[src/rtl/seq_cam_pkg.sv]
// Shared constants and helpers for the sequential CAM.
package seq_cam_pkg;

    localparam int DEF_NUM_ENTRIES = 8;
    localparam int DEF_DATA_WIDTH  = 8;

    // Index width for an n-entry array; never narrower than one bit.
    function automatic int idx_width(input int n);
        return (n > 1) ? $clog2(n) : 1;
    endfunction

endpackage

[src/rtl/seq_cam_if.sv]
// Request/response bundle for the CAM. The master side drives updates and
// searches; the slave side (the CAM) returns search results and the valid count.
// Optional feature: SEQ_CAM_MASK_EN adds the per-bit search_mask.
interface seq_cam_if
    import seq_cam_pkg::*;
#(
    parameter int NUM_ENTRIES = DEF_NUM_ENTRIES,
    parameter int DATA_WIDTH  = DEF_DATA_WIDTH
);
    localparam int IW = idx_width(NUM_ENTRIES);

    logic                   write_en;
    logic [IW-1:0]          write_addr;
    logic [DATA_WIDTH-1:0]  write_data;
    logic                   inv_en;
    logic [IW-1:0]          inv_addr;
    logic                   clear_all;
    logic                   search_en;
    logic [DATA_WIDTH-1:0]  search_data;
`ifdef SEQ_CAM_MASK_EN
    logic [DATA_WIDTH-1:0]  search_mask;
`endif
    logic                   resp_val;
    logic [NUM_ENTRIES-1:0] resp_match;
    logic                   resp_hit;
    logic [IW-1:0]          resp_idx;
    logic [IW:0]            num_valid;

    modport master (
        output write_en, write_addr, write_data, inv_en, inv_addr, clear_all,
               search_en, search_data,
`ifdef SEQ_CAM_MASK_EN
               search_mask,
`endif
        input  resp_val, resp_match, resp_hit, resp_idx, num_valid
    );

    modport slave (
        input  write_en, write_addr, write_data, inv_en, inv_addr, clear_all,
               search_en, search_data,
`ifdef SEQ_CAM_MASK_EN
               search_mask,
`endif
        output resp_val, resp_match, resp_hit, resp_idx, num_valid
    );

endinterface

[src/rtl/seq_cam_prio_enc.sv]
// Lowest-index-wins priority encoder over the CAM match vector.
module seq_cam_prio_enc
    import seq_cam_pkg::*;
#(
    parameter int NUM_ENTRIES = DEF_NUM_ENTRIES,
    localparam int IW         = idx_width(NUM_ENTRIES)
) (
    input  logic [NUM_ENTRIES-1:0] req,
    output logic                   hit,
    output logic [IW-1:0]          idx
);

    // Scan from the top down so the lowest set bit is the last one to land.
    always_comb begin
        idx = '0;
        for (int i = NUM_ENTRIES - 1; i >= 0; i--) begin
            if (req[i]) idx = IW'(i);
        end
    end

    assign hit = |req;

endmodule

[src/rtl/seq_cam_param.sv]
// Sequential CAM: one-cycle registered search, write/invalidate/clear-all
// updates and a live valid-entry count. Searches see the state from before
// the same edge's updates.
// Optional feature: define SEQ_CAM_MASK_EN for a per-bit don't-care mask.
module seq_cam_param
    import seq_cam_pkg::*;
#(
    parameter int NUM_ENTRIES = DEF_NUM_ENTRIES,
    parameter int DATA_WIDTH  = DEF_DATA_WIDTH
) (
    input  logic      clk,
    input  logic      reset,
    seq_cam_if.slave  bus
);
    localparam int IW = idx_width(NUM_ENTRIES);
    localparam int CW = IW + 1;

    logic [DATA_WIDTH-1:0]  mem [NUM_ENTRIES];
    logic [NUM_ENTRIES-1:0] valid_q;
    logic [NUM_ENTRIES-1:0] valid_d;
    logic [CW-1:0]          cnt_d;
    logic [CW-1:0]          num_valid_q;

    logic [DATA_WIDTH-1:0]  cmp_mask;
    logic [NUM_ENTRIES-1:0] match_d;
    logic                   hit_d;
    logic [IW-1:0]          idx_d;

    logic                   resp_val_q;
    logic [NUM_ENTRIES-1:0] resp_match_q;
    logic                   resp_hit_q;
    logic [IW-1:0]          resp_idx_q;

`ifdef SEQ_CAM_MASK_EN
    assign cmp_mask = bus.search_mask;
`else
    assign cmp_mask = '1;
`endif

    // Per-entry compare against current (pre-update) contents and valid bits.
    genvar g;
    generate
        for (g = 0; g < NUM_ENTRIES; g++) begin : g_cmp
            assign match_d[g] = valid_q[g] &&
                                (((mem[g] ^ bus.search_data) & cmp_mask) == '0);
        end
    endgenerate

    seq_cam_prio_enc #(.NUM_ENTRIES(NUM_ENTRIES)) u_prio (
        .req (match_d),
        .hit (hit_d),
        .idx (idx_d)
    );

    // Next valid vector: clear_all dominates; write is applied after the
    // invalidate so it wins on a shared address.
    always_comb begin
        valid_d = valid_q;
        if (bus.inv_en)   valid_d[bus.inv_addr]   = 1'b0;
        if (bus.write_en) valid_d[bus.write_addr] = 1'b1;
        if (bus.clear_all) valid_d = '0;
    end

    // Population count of the next valid vector; cannot exceed NUM_ENTRIES.
    always_comb begin
        cnt_d = '0;
        for (int i = 0; i < NUM_ENTRIES; i++) begin
            cnt_d = cnt_d + CW'(valid_d[i]);
        end
    end

    // Entry data storage, deliberately left without reset.
    always_ff @(posedge clk) begin
        if (bus.write_en) mem[bus.write_addr] <= bus.write_data;
    end

    // Valid bits, count and registered search response.
    always_ff @(posedge clk) begin
        if (reset) begin
            valid_q      <= '0;
            num_valid_q  <= '0;
            resp_val_q   <= 1'b0;
            resp_match_q <= '0;
            resp_hit_q   <= 1'b0;
            resp_idx_q   <= '0;
        end else begin
            valid_q      <= valid_d;
            num_valid_q  <= cnt_d;
            resp_val_q   <= bus.search_en;
            resp_match_q <= bus.search_en ? match_d : '0;
            resp_hit_q   <= bus.search_en & hit_d;
            resp_idx_q   <= bus.search_en ? idx_d : '0;
        end
    end

    assign bus.resp_val   = resp_val_q;
    assign bus.resp_match = resp_match_q;
    assign bus.resp_hit   = resp_hit_q;
    assign bus.resp_idx   = resp_idx_q;
    assign bus.num_valid  = num_valid_q;

endmodule

[src/flat_wrapper.sv]
// flat-port wrapper written by rule: the top's interface ports become plain ports
module seq_cam_param_flat import seq_cam_pkg::*;
#(
    parameter int NUM_ENTRIES = DEF_NUM_ENTRIES,
    parameter int DATA_WIDTH  = DEF_DATA_WIDTH
)
  (clk, reset, bus_write_en, bus_write_addr, bus_write_data, bus_inv_en, bus_inv_addr, bus_clear_all, bus_search_en, bus_search_data, bus_resp_val, bus_resp_match, bus_resp_hit, bus_resp_idx, bus_num_valid);
  seq_cam_if #(.NUM_ENTRIES(NUM_ENTRIES), .DATA_WIDTH(DATA_WIDTH)) bus_i ();
  input  logic clk;
  input  logic reset;
  input wire logic [$bits(bus_i.write_en)-1:0] bus_write_en;
  input wire logic [$bits(bus_i.write_addr)-1:0] bus_write_addr;
  input wire logic [$bits(bus_i.write_data)-1:0] bus_write_data;
  input wire logic [$bits(bus_i.inv_en)-1:0] bus_inv_en;
  input wire logic [$bits(bus_i.inv_addr)-1:0] bus_inv_addr;
  input wire logic [$bits(bus_i.clear_all)-1:0] bus_clear_all;
  input wire logic [$bits(bus_i.search_en)-1:0] bus_search_en;
  input wire logic [$bits(bus_i.search_data)-1:0] bus_search_data;
  output wire logic [$bits(bus_i.resp_val)-1:0] bus_resp_val;
  output wire logic [$bits(bus_i.resp_match)-1:0] bus_resp_match;
  output wire logic [$bits(bus_i.resp_hit)-1:0] bus_resp_hit;
  output wire logic [$bits(bus_i.resp_idx)-1:0] bus_resp_idx;
  output wire logic [$bits(bus_i.num_valid)-1:0] bus_num_valid;
  assign bus_i.write_en = bus_write_en;
  assign bus_i.write_addr = bus_write_addr;
  assign bus_i.write_data = bus_write_data;
  assign bus_i.inv_en = bus_inv_en;
  assign bus_i.inv_addr = bus_inv_addr;
  assign bus_i.clear_all = bus_clear_all;
  assign bus_i.search_en = bus_search_en;
  assign bus_i.search_data = bus_search_data;
  assign bus_resp_val = bus_i.resp_val;
  assign bus_resp_match = bus_i.resp_match;
  assign bus_resp_hit = bus_i.resp_hit;
  assign bus_resp_idx = bus_i.resp_idx;
  assign bus_num_valid = bus_i.num_valid;
  seq_cam_param #(.NUM_ENTRIES(NUM_ENTRIES), .DATA_WIDTH(DATA_WIDTH)) u_core (.clk(clk), .reset(reset), .bus(bus_i));
endmodule
[config.mk]
export PLATFORM = ihp-sg13g2
export DESIGN_NAME = seq_cam_param_flat
export DESIGN_NICKNAME = d
export VERILOG_FILES = /design/src/rtl/seq_cam_pkg.sv /design/src/rtl/seq_cam_if.sv /design/src/rtl/seq_cam_prio_enc.sv /design/src/rtl/seq_cam_param.sv /design/src/flat_wrapper.sv
export SDC_FILE = /design/constraint.sdc
export NUM_CORES = 1
export LEC_CHECK = 0
export ABC_CLOCK_PERIOD_IN_PS = 4000
export CAP_MARGIN = 20
export CORE_MARGIN = 17
export CORE_UTILIZATION = 60
export CTS_CLUSTER_SIZE = 5
export DETAILED_ROUTE_END_ITERATION = 6
export DONT_BUFFER_PORTS = 1
export GPL_TIMING_DRIVEN = 0
export PLACE_DENSITY = 0.79
export SLEW_MARGIN = 0
export SYNTH_ARGS = -nofsm -noshare
export SYNTH_HDL_FRONTEND = slang
export SYNTH_SLANG_ARGS = --single-unit
export TNS_END_PERCENT = 50
[constraint.sdc]
create_clock -name clk -period 4 [get_ports clk]
set_clock_uncertainty 0.05 [all_clocks]
set_input_delay 0.2 -clock clk [delete_from_list [all_inputs] [get_ports clk]]
set_output_delay 0.2 -clock clk [all_outputs]
set_load 0.02 [all_outputs]
# After elaboration in Yosys (flattened, before gate mapping)
# Memories as Yosys holds them, arrays and structs flattened.
# Cells that the tools add are included.
# op_classes
add_sub_neg	7
n_lt_le_gt_ge	4
mux	16
bitwise	13
reduce_logical	23
# ops
cell	n
8-bit zero test	8
8-bit XOR	8
4-bit by 1-bit adder with 4-bit output	6
8-bit two-way mux	3
3-bit two-way mux	4
1-bit logical AND	10
8-bit bitwise AND	1
3-bit by 4-bit less-than comparator with 1-bit output, second input constant	2
8-bit inverter	1
8-bit OR	1
8-bit OR reduction	1
1-bit demux with 3-bit select	2
3-bit by 1-bit greater-or-equal comparator with 1-bit output, second input constant	2
6-bit OR reduction	1
1-bit two-way mux	5
2-bit two-way mux	2
4-bit OR reduction	1
3-bit OR reduction	1
1-bit by 1-bit adder with 2-bit output	1
2-bit OR reduction	1
1-bit bitwise AND	1
1-bit inverter	1
# word_totals
regBits	25
ramBits	64
inputBits	28
output_inout_bits	17
word_cells	72
memories	1
# mem_list
name	depth	width	rd	rd_clocked_by_memory_dff	write_ports	line	source
u_core.mem	8	8	8	0	1	seq_cam_param.sv:18	logic [DATA_WIDTH-1:0] mem [NUM_ENTRIES];

# Logic depth before layout (Yosys ltp)
# Gate-level depths: netlist of run 1.
# logic_depth
depth_word	17
depth_mapped	11
ltp_nobuf	9

# Hierarchy
# From an unflattened synthesis of run 1, not the netlist that was laid out.
# hier_totals
hier_cells	418
hier_area_um2	8418.7
# modules_own_cells
mod	instances	cells_each	area_per_inst_um2	seq_area_each_um2
seq_cam_param	1	402	8264.5	4360.0
seq_cam_prio_enc	1	16	154.2	0.0

# Worst setup path before layout of run 1
# Ideal clock, no wire load.
# synth_timing
path_kind	input to register
startpoint	input bus_write_en
endpoint	register u_core.num_valid_q[2] (netlist: u_core.bus.num_valid[2])
setup_time_ns	0.122
arrival_ns	1.489
required_ns	3.828
setup_slack_ns	2.339
path_stages	11
n_path_buf	2
cell_sequence	nor2b_2 -> and3_1 -> buf_8 -> a22oi_1 -> buf_4 -> xnor2_1 -> a221oi_1 -> o21ai_1 -> a221oi_1 -> nor2b_2 -> mux2_1
# synth_via
elab_chain_cells	9
# synth_rtl
element	line	source
from (decl)	flat_wrapper.sv:11	input wire logic [$bits(bus_i.write_en)-1:0] bus_write_en;
8-bit two-way mux (*)	seq_cam_param.sv:60	if (bus.write_en) valid_d[bus.write_addr] = 1'b1;
8-bit two-way mux (*)	seq_cam_param.sv:61	if (bus.clear_all) valid_d = '0;
1-bit by 1-bit adder with 2-bit output	seq_cam_param.sv:68	cnt_d = cnt_d + CW'(valid_d[i]);
4-bit by 1-bit adder with 4-bit output (5 in series)	seq_cam_param.sv:68	
4-bit by 1-bit adder with 4-bit output (*)	seq_cam_param.sv:68	
to (signal assigned)	seq_cam_param.sv:88	num_valid_q <= cnt_d;
to (decl)	seq_cam_param.sv:22	logic [CW-1:0] num_valid_q;
# Mark *: on every way between the ends. The rest lies on a longest branch, timed or not.
# A chain may end at the register's enable or synchronous reset.

# Worst setup path after layout of run 1
# Ends and elaborated chain as after synthesis.

==> flow_metrics.env, run 1 <==
export IMPL_ff2ff_path_depth=8
export IMPL_die_area_um2=23300
export IMPL_layout_nets=570
export IMPL_rsz0062_at_grt="no"
export IMPL_htree_levels=4
export IMPL_postRouteAntennaNets=0
export IMPL_n_tap_cell=0
export IMPL_grt_usage=0.0937
export IMPL_crit_reg2reg_launch="u_core.valid_q[1]"
export IMPL_drv_fanout=1
export IMPL_io_pins=45
export IMPL_maxSlewHeadroom=0.809
export IMPL_grt_pass1_vias=3407
export IMPL_grt_remaining_overflow=0
export IMPL_vdd_drop_max_mv=3.46
export IMPL_required_ns=4.16
export IMPL_pre_cts_ws_ns=1.89
export IMPL_synth_seq_cells=89
export IMPL_clk_latency_ns=0.33
export IMPL_max_stage_delay_ns=0.25
export IMPL_cts_repair_resized=0
export IMPL_yosysWarnings=1
export IMPL_syn_area_um2=8420
export IMPL_cts_buffer_depth=2
export IMPL_power_mw=2.23
export IMPL_drt_initial_drc_count=223
export IMPL_synth_area_leaders="dfrbpq_1 52%, mux2_1 14%, xor2_1 9.0%, xnor2_1 3.4%, o21ai_1 2.2%"
export IMPL_grt_pass1_wl_um=24000
export IMPL_synthCells=422
export IMPL_first_pass_iters=4
export IMPL_slew_violations=0
export IMPL_vias=3316
export IMPL_clk_pin_slew_ns=0.04
export IMPL_drive_gt1_frac=0.0622
export IMPL_leakage_nw=296
export IMPL_path_max_fanout=8
export IMPL_fmax_ghz=0.557
export IMPL_worst_endpoint_arrival_ns=1.96
export IMPL_timing_critical_path_max_delay_family="compound AO/OA/AOI/OAI gates"
export IMPL_dpl_hpwl_um=11900
export IMPL_syn_to_final_growth_pct=14.0
export IMPL_wl_um=15500
export IMPL_holdWs_ns=0.121
export IMPL_synthDistinctLibCells=34
export IMPL_grt_max_degree=17
export IMPL_seq_area_frac_synth=0.518
export IMPL_gp_congestion=0.510
export IMPL_powerDensity_nw_per_um2=232
export IMPL_r2r_end="u_core.bus.num_valid[2]"
export IMPL_diodes=0
export IMPL_clkSinkCount=89
export IMPL_hold_path_class="in -> reg"
export IMPL_synth_largest_area_cell="dfrbpq_1"
export IMPL_fin_ws_ns=2.20
export IMPL_setup_viol=0
export IMPL_critPathKind="in -> reg"
export IMPL_period_needed_ns=1.80
export IMPL_cp_start_kind="input port"
export IMPL_cp_slowest_cell="buf_1"
export IMPL_reg2reg_slack_ns=2.30
export IMPL_cts_hold_buf=2
export IMPL_root_buffer="buf_4"
export IMPL_end_kind="register"
export IMPL_die_h_um=152
export IMPL_syn_avg_cell_area_um2=20.0
export IMPL_cts_tree="built"
export IMPL_fp_row_count=30
export IMPL_path_cells="nor2b_2 > and3_1 > buf_8 > buf_1 > a22oi_1 > buf_4 > xnor2_1 > a221oi_1 > o21ai_1 > a221oi_1 > nor2b_2 > mux2_1"
export IMPL_cp_num_buf_inv=3
export IMPL_synth_top_cell_area_share=0.518
export IMPL_min_to="u_core.mem[6][1]"
export IMPL_synth_main_ff_cell="dfrbpq_1"
export IMPL_tns_ns=0
export IMPL_route_detailed_wl_per_inst_um=28.3
export IMPL_die_w_um=152
export IMPL_whs_path_depth=3
export IMPL_via_per_inst=6.06
export IMPL_min_from="bus_write_addr[1]"
export IMPL_io_buffers=0
export IMPL_worstMarginPinSlew_ns=0.478
export IMPL_outcome="finished with violations"
export IMPL_cts_buffers=17
export IMPL_violations="max-fanout violations"
export IMPL_antenna_found_initial=0
export IMPL_start_util=0.629
export IMPL_drv_cap=0
export IMPL_core_um2=13400
export IMPL_hold_viol=0
export IMPL_drc=0
export IMPL_cts_setup_buffers=0
export IMPL_period_share=0.449
export IMPL_fillers=576
synthesized netlist by cell type, drive strengths merged, types with 8 or more instances:
cell type and n:
nand2b 10, a21oi 11, nor4 8, mux2 67
xor2 52, nor2 26, xnor2 20, nand4 10
nor3 16, dfrbpq 89, o21ai 20, buf 29
nand2 16
kinds of logic after synthesis:
group	after synthesis	synth area share
buffers and inverters	36	0.0349
flip-flops	89	0.518
multiplexers	67	0.144
AO/OA/AOI/OAI	40	0.0487
other	1	0.000862
XOR/XNOR	72	0.124
AND/OR/NAND/NOR	117	0.130
layout make-up:
class | instances | area (um^2) | share of cell area
repair buffers | 13 | 112 | 0.0117
tie cells | 89 | 646 | 0.0672
multi-input cells | 296 | 3760 | 0.392
flip-flops and latches | 89 | 4360 | 0.454
clock inverters | 7 | 38.1 | 0.00397
plain buffers | 29 | 256 | 0.0266
inverters | 7 | 38.1 | 0.00397
clock buffers | 17 | 392 | 0.0408
worst max path at each step:
stage	startpoint	end	slack, ns	depth (start not counted)
finish	bus_write_en	u_core.bus.num_valid[2]	2.20	12
global route	bus_write_en	u_core.bus.num_valid[2]	2.14	12
CTS	bus_write_en	u_core.bus.num_valid[2]	2.24	12
detailed placement	bus_write_en	u_core.bus.num_valid[2]	1.89	12
global placement	bus_write_en	u_core.bus.num_valid[2]	2.21	11
floorplan	bus_write_en	u_core.bus.num_valid[2]	2.34	11
state kept, by name, indices dropped and copies added (netlist names):
register / flops
u_core.bus.resp_idx: 3
u_core.valid_q: 8
u_core.bus.num_valid: 4
u_core.bus.resp_hit: 1
u_core.bus.resp_match: 8
u_core.bus.resp_val: 1
u_core.mem: 64
per-stage QoR:
step                 util  cells  cell area [um^2]
floorplan               -    510              9060
global placement    0.677    510              9060
detailed placement  0.683    521              9140
CTS                 0.717    547              9610
global route        0.717    547              9610
finish              0.717    547              9610
cell usage in the layout (no fill, tap or decap):
master	netlist	routed
a21o_1	1	1
a21oi_1	9	9
a21oi_2	2	2
a221oi_1	5	5
a22oi_1	3	3
and2_1	5	5
and3_1	6	6
and4_1	3	3
buf_1	23	34
buf_2	3	3
buf_4	1	2
buf_8	2	18
dfrbpq_1	89	89
dlygate4sd3_1	0	2
inv_1	7	14
mux2_1	67	67
nand2_1	14	14
nand2_2	2	2
nand2b_1	9	9
nand2b_2	1	1
nand3_1	4	4
nand3b_1	1	1
nand4_1	10	10
nor2_1	23	23
nor2_2	3	3
nor2b_1	5	5
nor2b_2	2	2
nor3_1	16	16
nor4_1	8	8
o21ai_1	20	20
or2_1	4	4
or2_2	1	1
tiehi	1	89
xnor2_1	20	20
xor2_1	52	52
tightest hold or removal path: stages:
cell    delay [ns]
and3_1        0.07
buf_8         0.08
mux2_1        0.09
per-layer routing:
| metal | share of wire | GRT usage | wire length (um) |
|---|---|---|---|
| Metal2 | 0.49 | 0.231 | 7510 |
| Metal3 | 0.46 | 0.150 | 7050 |
| Metal4 | 0.058 | 0.00430 | 894 |
| Metal5 | 0.0010 | 0 | 16 |
where the power goes:
part	switching (mW)	total, mW	internal (mW)
clock	0.223	0.530	0.307
combinational	0.115	0.258	0.143
sequential	0.0608	1.44	1.38
(Power assumes the default switching activity.)
==> run 2, diff against run 1 <==
- ABC_AREA: default -> 1
- ABC_CLOCK_PERIOD_IN_PS: 4000 -> 1800
- clock period: 4 -> 1.8 ns (I/O delays scaled with it)
==> run 2 against run 1 <==
Effect of this change: the run still ends with max-fanout violations unresolved; total power grew 120%; largest cell class unchanged; non-clock buffer count grew 18; global-route usage grew 1.5 points; highest routed layer unchanged.
==> flow_metrics.env, run 2 <==
export IMPL_reg2reg_slack_ns=0.21
export IMPL_timing_critical_path_max_delay_family="simple AND/OR/NAND/NOR gates"
export IMPL_largest_reg_flops=64
export IMPL_first_pass_iters=5
export IMPL_final_util=0.741
export IMPL_pre_cts_ws_ns=-0.0279
export IMPL_cp_slowest_cell="dlygate4sd3_1"
export IMPL_max_stage_delay_ns=0.43
export IMPL_synthDistinctLibCells=31
export IMPL_layout_nets=710
export IMPL_antenna_found_initial=0
export IMPL_synth_xor_area_share=0.0319
export IMPL_wl_um=17600
export IMPL_drive_gt1_frac=0.0699
export IMPL_slew_violations=0
export IMPL_core_um2=13200
export IMPL_holdWs_ns=0.00418
export IMPL_worstMarginPinSlew_ns=0.530
export IMPL_synth_largest_area_cell="dfrbpq_1"
export IMPL_synth_seq_cells=89
export IMPL_gp_congestion=0.497
export IMPL_route_detailed_wl_per_inst_um=25.6
export IMPL_seqPwrFrac=0.651
export IMPL_vdd_drop_max_mv=6.95
export IMPL_p_int_mw=3.91
export IMPL_muxShareOfSynthArea=0
export IMPL_cts_setup_buffers=0
export IMPL_synth_most_common_cell="dfrbpq_1"
export IMPL_htree_levels=4
export IMPL_hold_path_class="in -> reg"
export IMPL_rsz0062_at_grt="no"
export IMPL_start_util=0.622
export IMPL_io_pins=45
export IMPL_combPwrFrac=0.104
export IMPL_drc=0
export IMPL_n_tap_cell=0
export IMPL_outcome="finished with violations"
export IMPL_synth_comb_area_leader="simple AND/OR/NAND/NOR gates"
export IMPL_instances_no_fill=687
export IMPL_cp_num_buf_inv=2
export IMPL_path_common_cell="nand2_2"
export IMPL_dpl_hpwl_um=13100
export IMPL_cts_buffer_depth=2
export IMPL_yosysWarnings=1
export IMPL_synth_commonest_cells="89 x dfrbpq_1, 75 x nand2_1, 66 x nor2_1"
export IMPL_cts_tree="built"
export IMPL_cp_start_kind="input port"
export IMPL_syn_to_final_growth_pct=19.1
export IMPL_critPathKind="in -> reg"
export IMPL_clkSinkCount=89
export IMPL_io_buffers=0
export IMPL_grt_max_degree=17
export IMPL_synthCells=536
export IMPL_grt_pass1_vias=3961
export IMPL_grt_usage=0.109
export IMPL_r2r_end="u_core.bus.num_valid[2]"
export IMPL_syn_area_um2=8200
export IMPL_synth_top_cell_area_share=0.532
export IMPL_largest_register="u_core.mem"
export IMPL_synth_main_ff_cell="dfrbpq_1"
export IMPL_grt_pass1_wl_um=27000
export IMPL_clk_pin_slew_ns=0.04
export IMPL_end_kind="register"
export IMPL_postRouteAntennaNets=0
export IMPL_power_mw=4.82
export IMPL_powerDensity_nw_per_um2=493
export IMPL_setup_viol=0
export IMPL_p_switching_mw=0.909
export IMPL_die_h_um=151
export IMPL_die_area_um2=22800
export IMPL_period_share=0.912
export IMPL_seq_area_frac_synth=0.532
export IMPL_dp_cells=639
export IMPL_drv_fanout=1
export IMPL_violations="max-fanout violations"
export IMPL_required_ns=1.97
export IMPL_fin_area_um2=9770
export IMPL_syn_avg_cell_area_um2=15.3
export IMPL_hold_viol=0
export IMPL_vias=4131
export IMPL_worst_endpoint_arrival_ns=1.82
export IMPL_cts_buffers=17
export IMPL_leakage_nw=268
export IMPL_clk_latency_ns=0.33
export IMPL_period_needed_ns=1.64
export IMPL_synth_area_leaders="dfrbpq_1 53%, o21ai_1 6.8%, nand2_1 6.6%, nor2_1 5.8%, inv_1 4.2%"
export IMPL_maxSlewHeadroom=0.789
export IMPL_min_from="bus_write_data[3]"
export IMPL_synth_compound_area_frac=0.148
export IMPL_crit_reg2reg_launch="u_core.valid_q[0]"
export IMPL_final_cell_mix="89 x dfrbpq_1, 89 x tiehi, 75 x nand2_1"
export IMPL_tns_ns=0
export IMPL_path_cells="inv_4 > nor2_2 > nand2_2 > dlygate4sd3_1 > nand2_2 > nand2_2 > nand2_1 > nand3_1 > nand2_2 > nand2_2 > xnor2_1 > nand2_1 > xnor2_1 > nor2b_2 > nand2_2 > nand2_2 > nor2_2"
export IMPL_die_w_um=151
export IMPL_min_to="u_core.mem[7][3]"
export IMPL_switching_share=0.189
export IMPL_whs_path_depth=2
export IMPL_clockPowerShare=0.245
export IMPL_path_max_fanout=4
export IMPL_ff2ff_path_depth=14
export IMPL_drt_initial_drc_count=351
export IMPL_synthSimpleGateAreaFrac=0.222
export IMPL_fp_row_count=30
export IMPL_grt_remaining_overflow=0
export IMPL_fin_ws_ns=0.159
export IMPL_root_buffer="buf_4"
export IMPL_drv_cap=0
export IMPL_dpl_cell_area_um2=8940
export IMPL_via_per_inst=6.01
export IMPL_fmax_ghz=0.609
export IMPL_diodes=0
run 2: changes by cell type after synthesis, sizes merged, moves of 8 or more:
cell,delta
a21oi,+25
nor2,+48
a22oi,+14
nand3,+9
inv,+58
buf,-8
mux2,-67
nand2,+72
xor2,-50
nand2b,-8
o21ai,+41
run 2: metal layers:
metal,wire length [um],track usage,share of wire,vias up
Metal1,-,-,-,2048
Metal2,8400,0.269,0.48,1892
Metal3,7840,0.171,0.45,189
Metal4,1320,0.00690,0.075,2
Metal5,11,0,0.00063,-
run 2: worst reg2reg max path, stage by stage, from the launching register on:
cell and delay [ns]:
dfrbpq_1 0.21, nand2_1 0.09, nand2_2 0.06, nand2_2 0.07
nand2_1 0.06, nand3_1 0.15, nand2_2 0.08, nand2_2 0.09
xnor2_1 0.09, nand2_1 0.10, xnor2_1 0.12, nor2b_2 0.16
nand2_2 0.08, nand2_2 0.04, nor2_2 0.03
run 2: logic make-up (layout without fill, tap and decap cells):
logic type | Yosys count | in the layout
compound gates | 123 | 123
xor+xnor | 18 | 18
buf+inv | 86 | 149
flops | 89 | 89
other cells | 1 | 89
simple gates | 219 | 219
run 2: how the worst max path moves through the flow:
stage                            start                      end  slack, ns  cells past startpoint
global route              bus_write_en  u_core.bus.num_valid[2]       0.05                     18
finish                    bus_write_en  u_core.bus.num_valid[2]       0.16                     17
detailed placement   bus_write_addr[1]  u_core.bus.num_valid[2]      -0.03                     19
floorplan            bus_write_addr[1]  u_core.bus.num_valid[2]       0.35                     19
CTS                       bus_write_en  u_core.bus.num_valid[2]       0.19                     17
global placement    bus_search_data[4]   u_core.bus.resp_idx[0]       0.07                     12
run 2: final cells by class:
| class | count | area, um^2 |
|---|---|---|
| buffer | 21 | 171 |
| clock buffer | 17 | 392 |
| clock inverter | 7 | 38.1 |
| fill | 592 | 3410 |
| inverter | 65 | 361 |
| multi-input combinational | 360 | 3300 |
| sequential | 89 | 4360 |
| tie | 89 | 646 |
| timing repair buffer | 39 | 501 |
run 2: power groups by stage:
stage	sequential (mW)	combinational, mW	clock, mW
3_3_place_gp	3.15	0.423	0
5_1_grt	3.15	0.560	1.27
2_1_floorplan	3.12	0.355	0
3_5_place_dp	3.16	0.449	0
4_1_cts	3.13	0.487	1.20
6_report	3.14	0.499	1.18
run 2: what timing repair did:
action | CTS | global route
endpoints found under the hold margin | 67 | 0
hold buffers | 24 | 0
resized for setup | 0 | 0
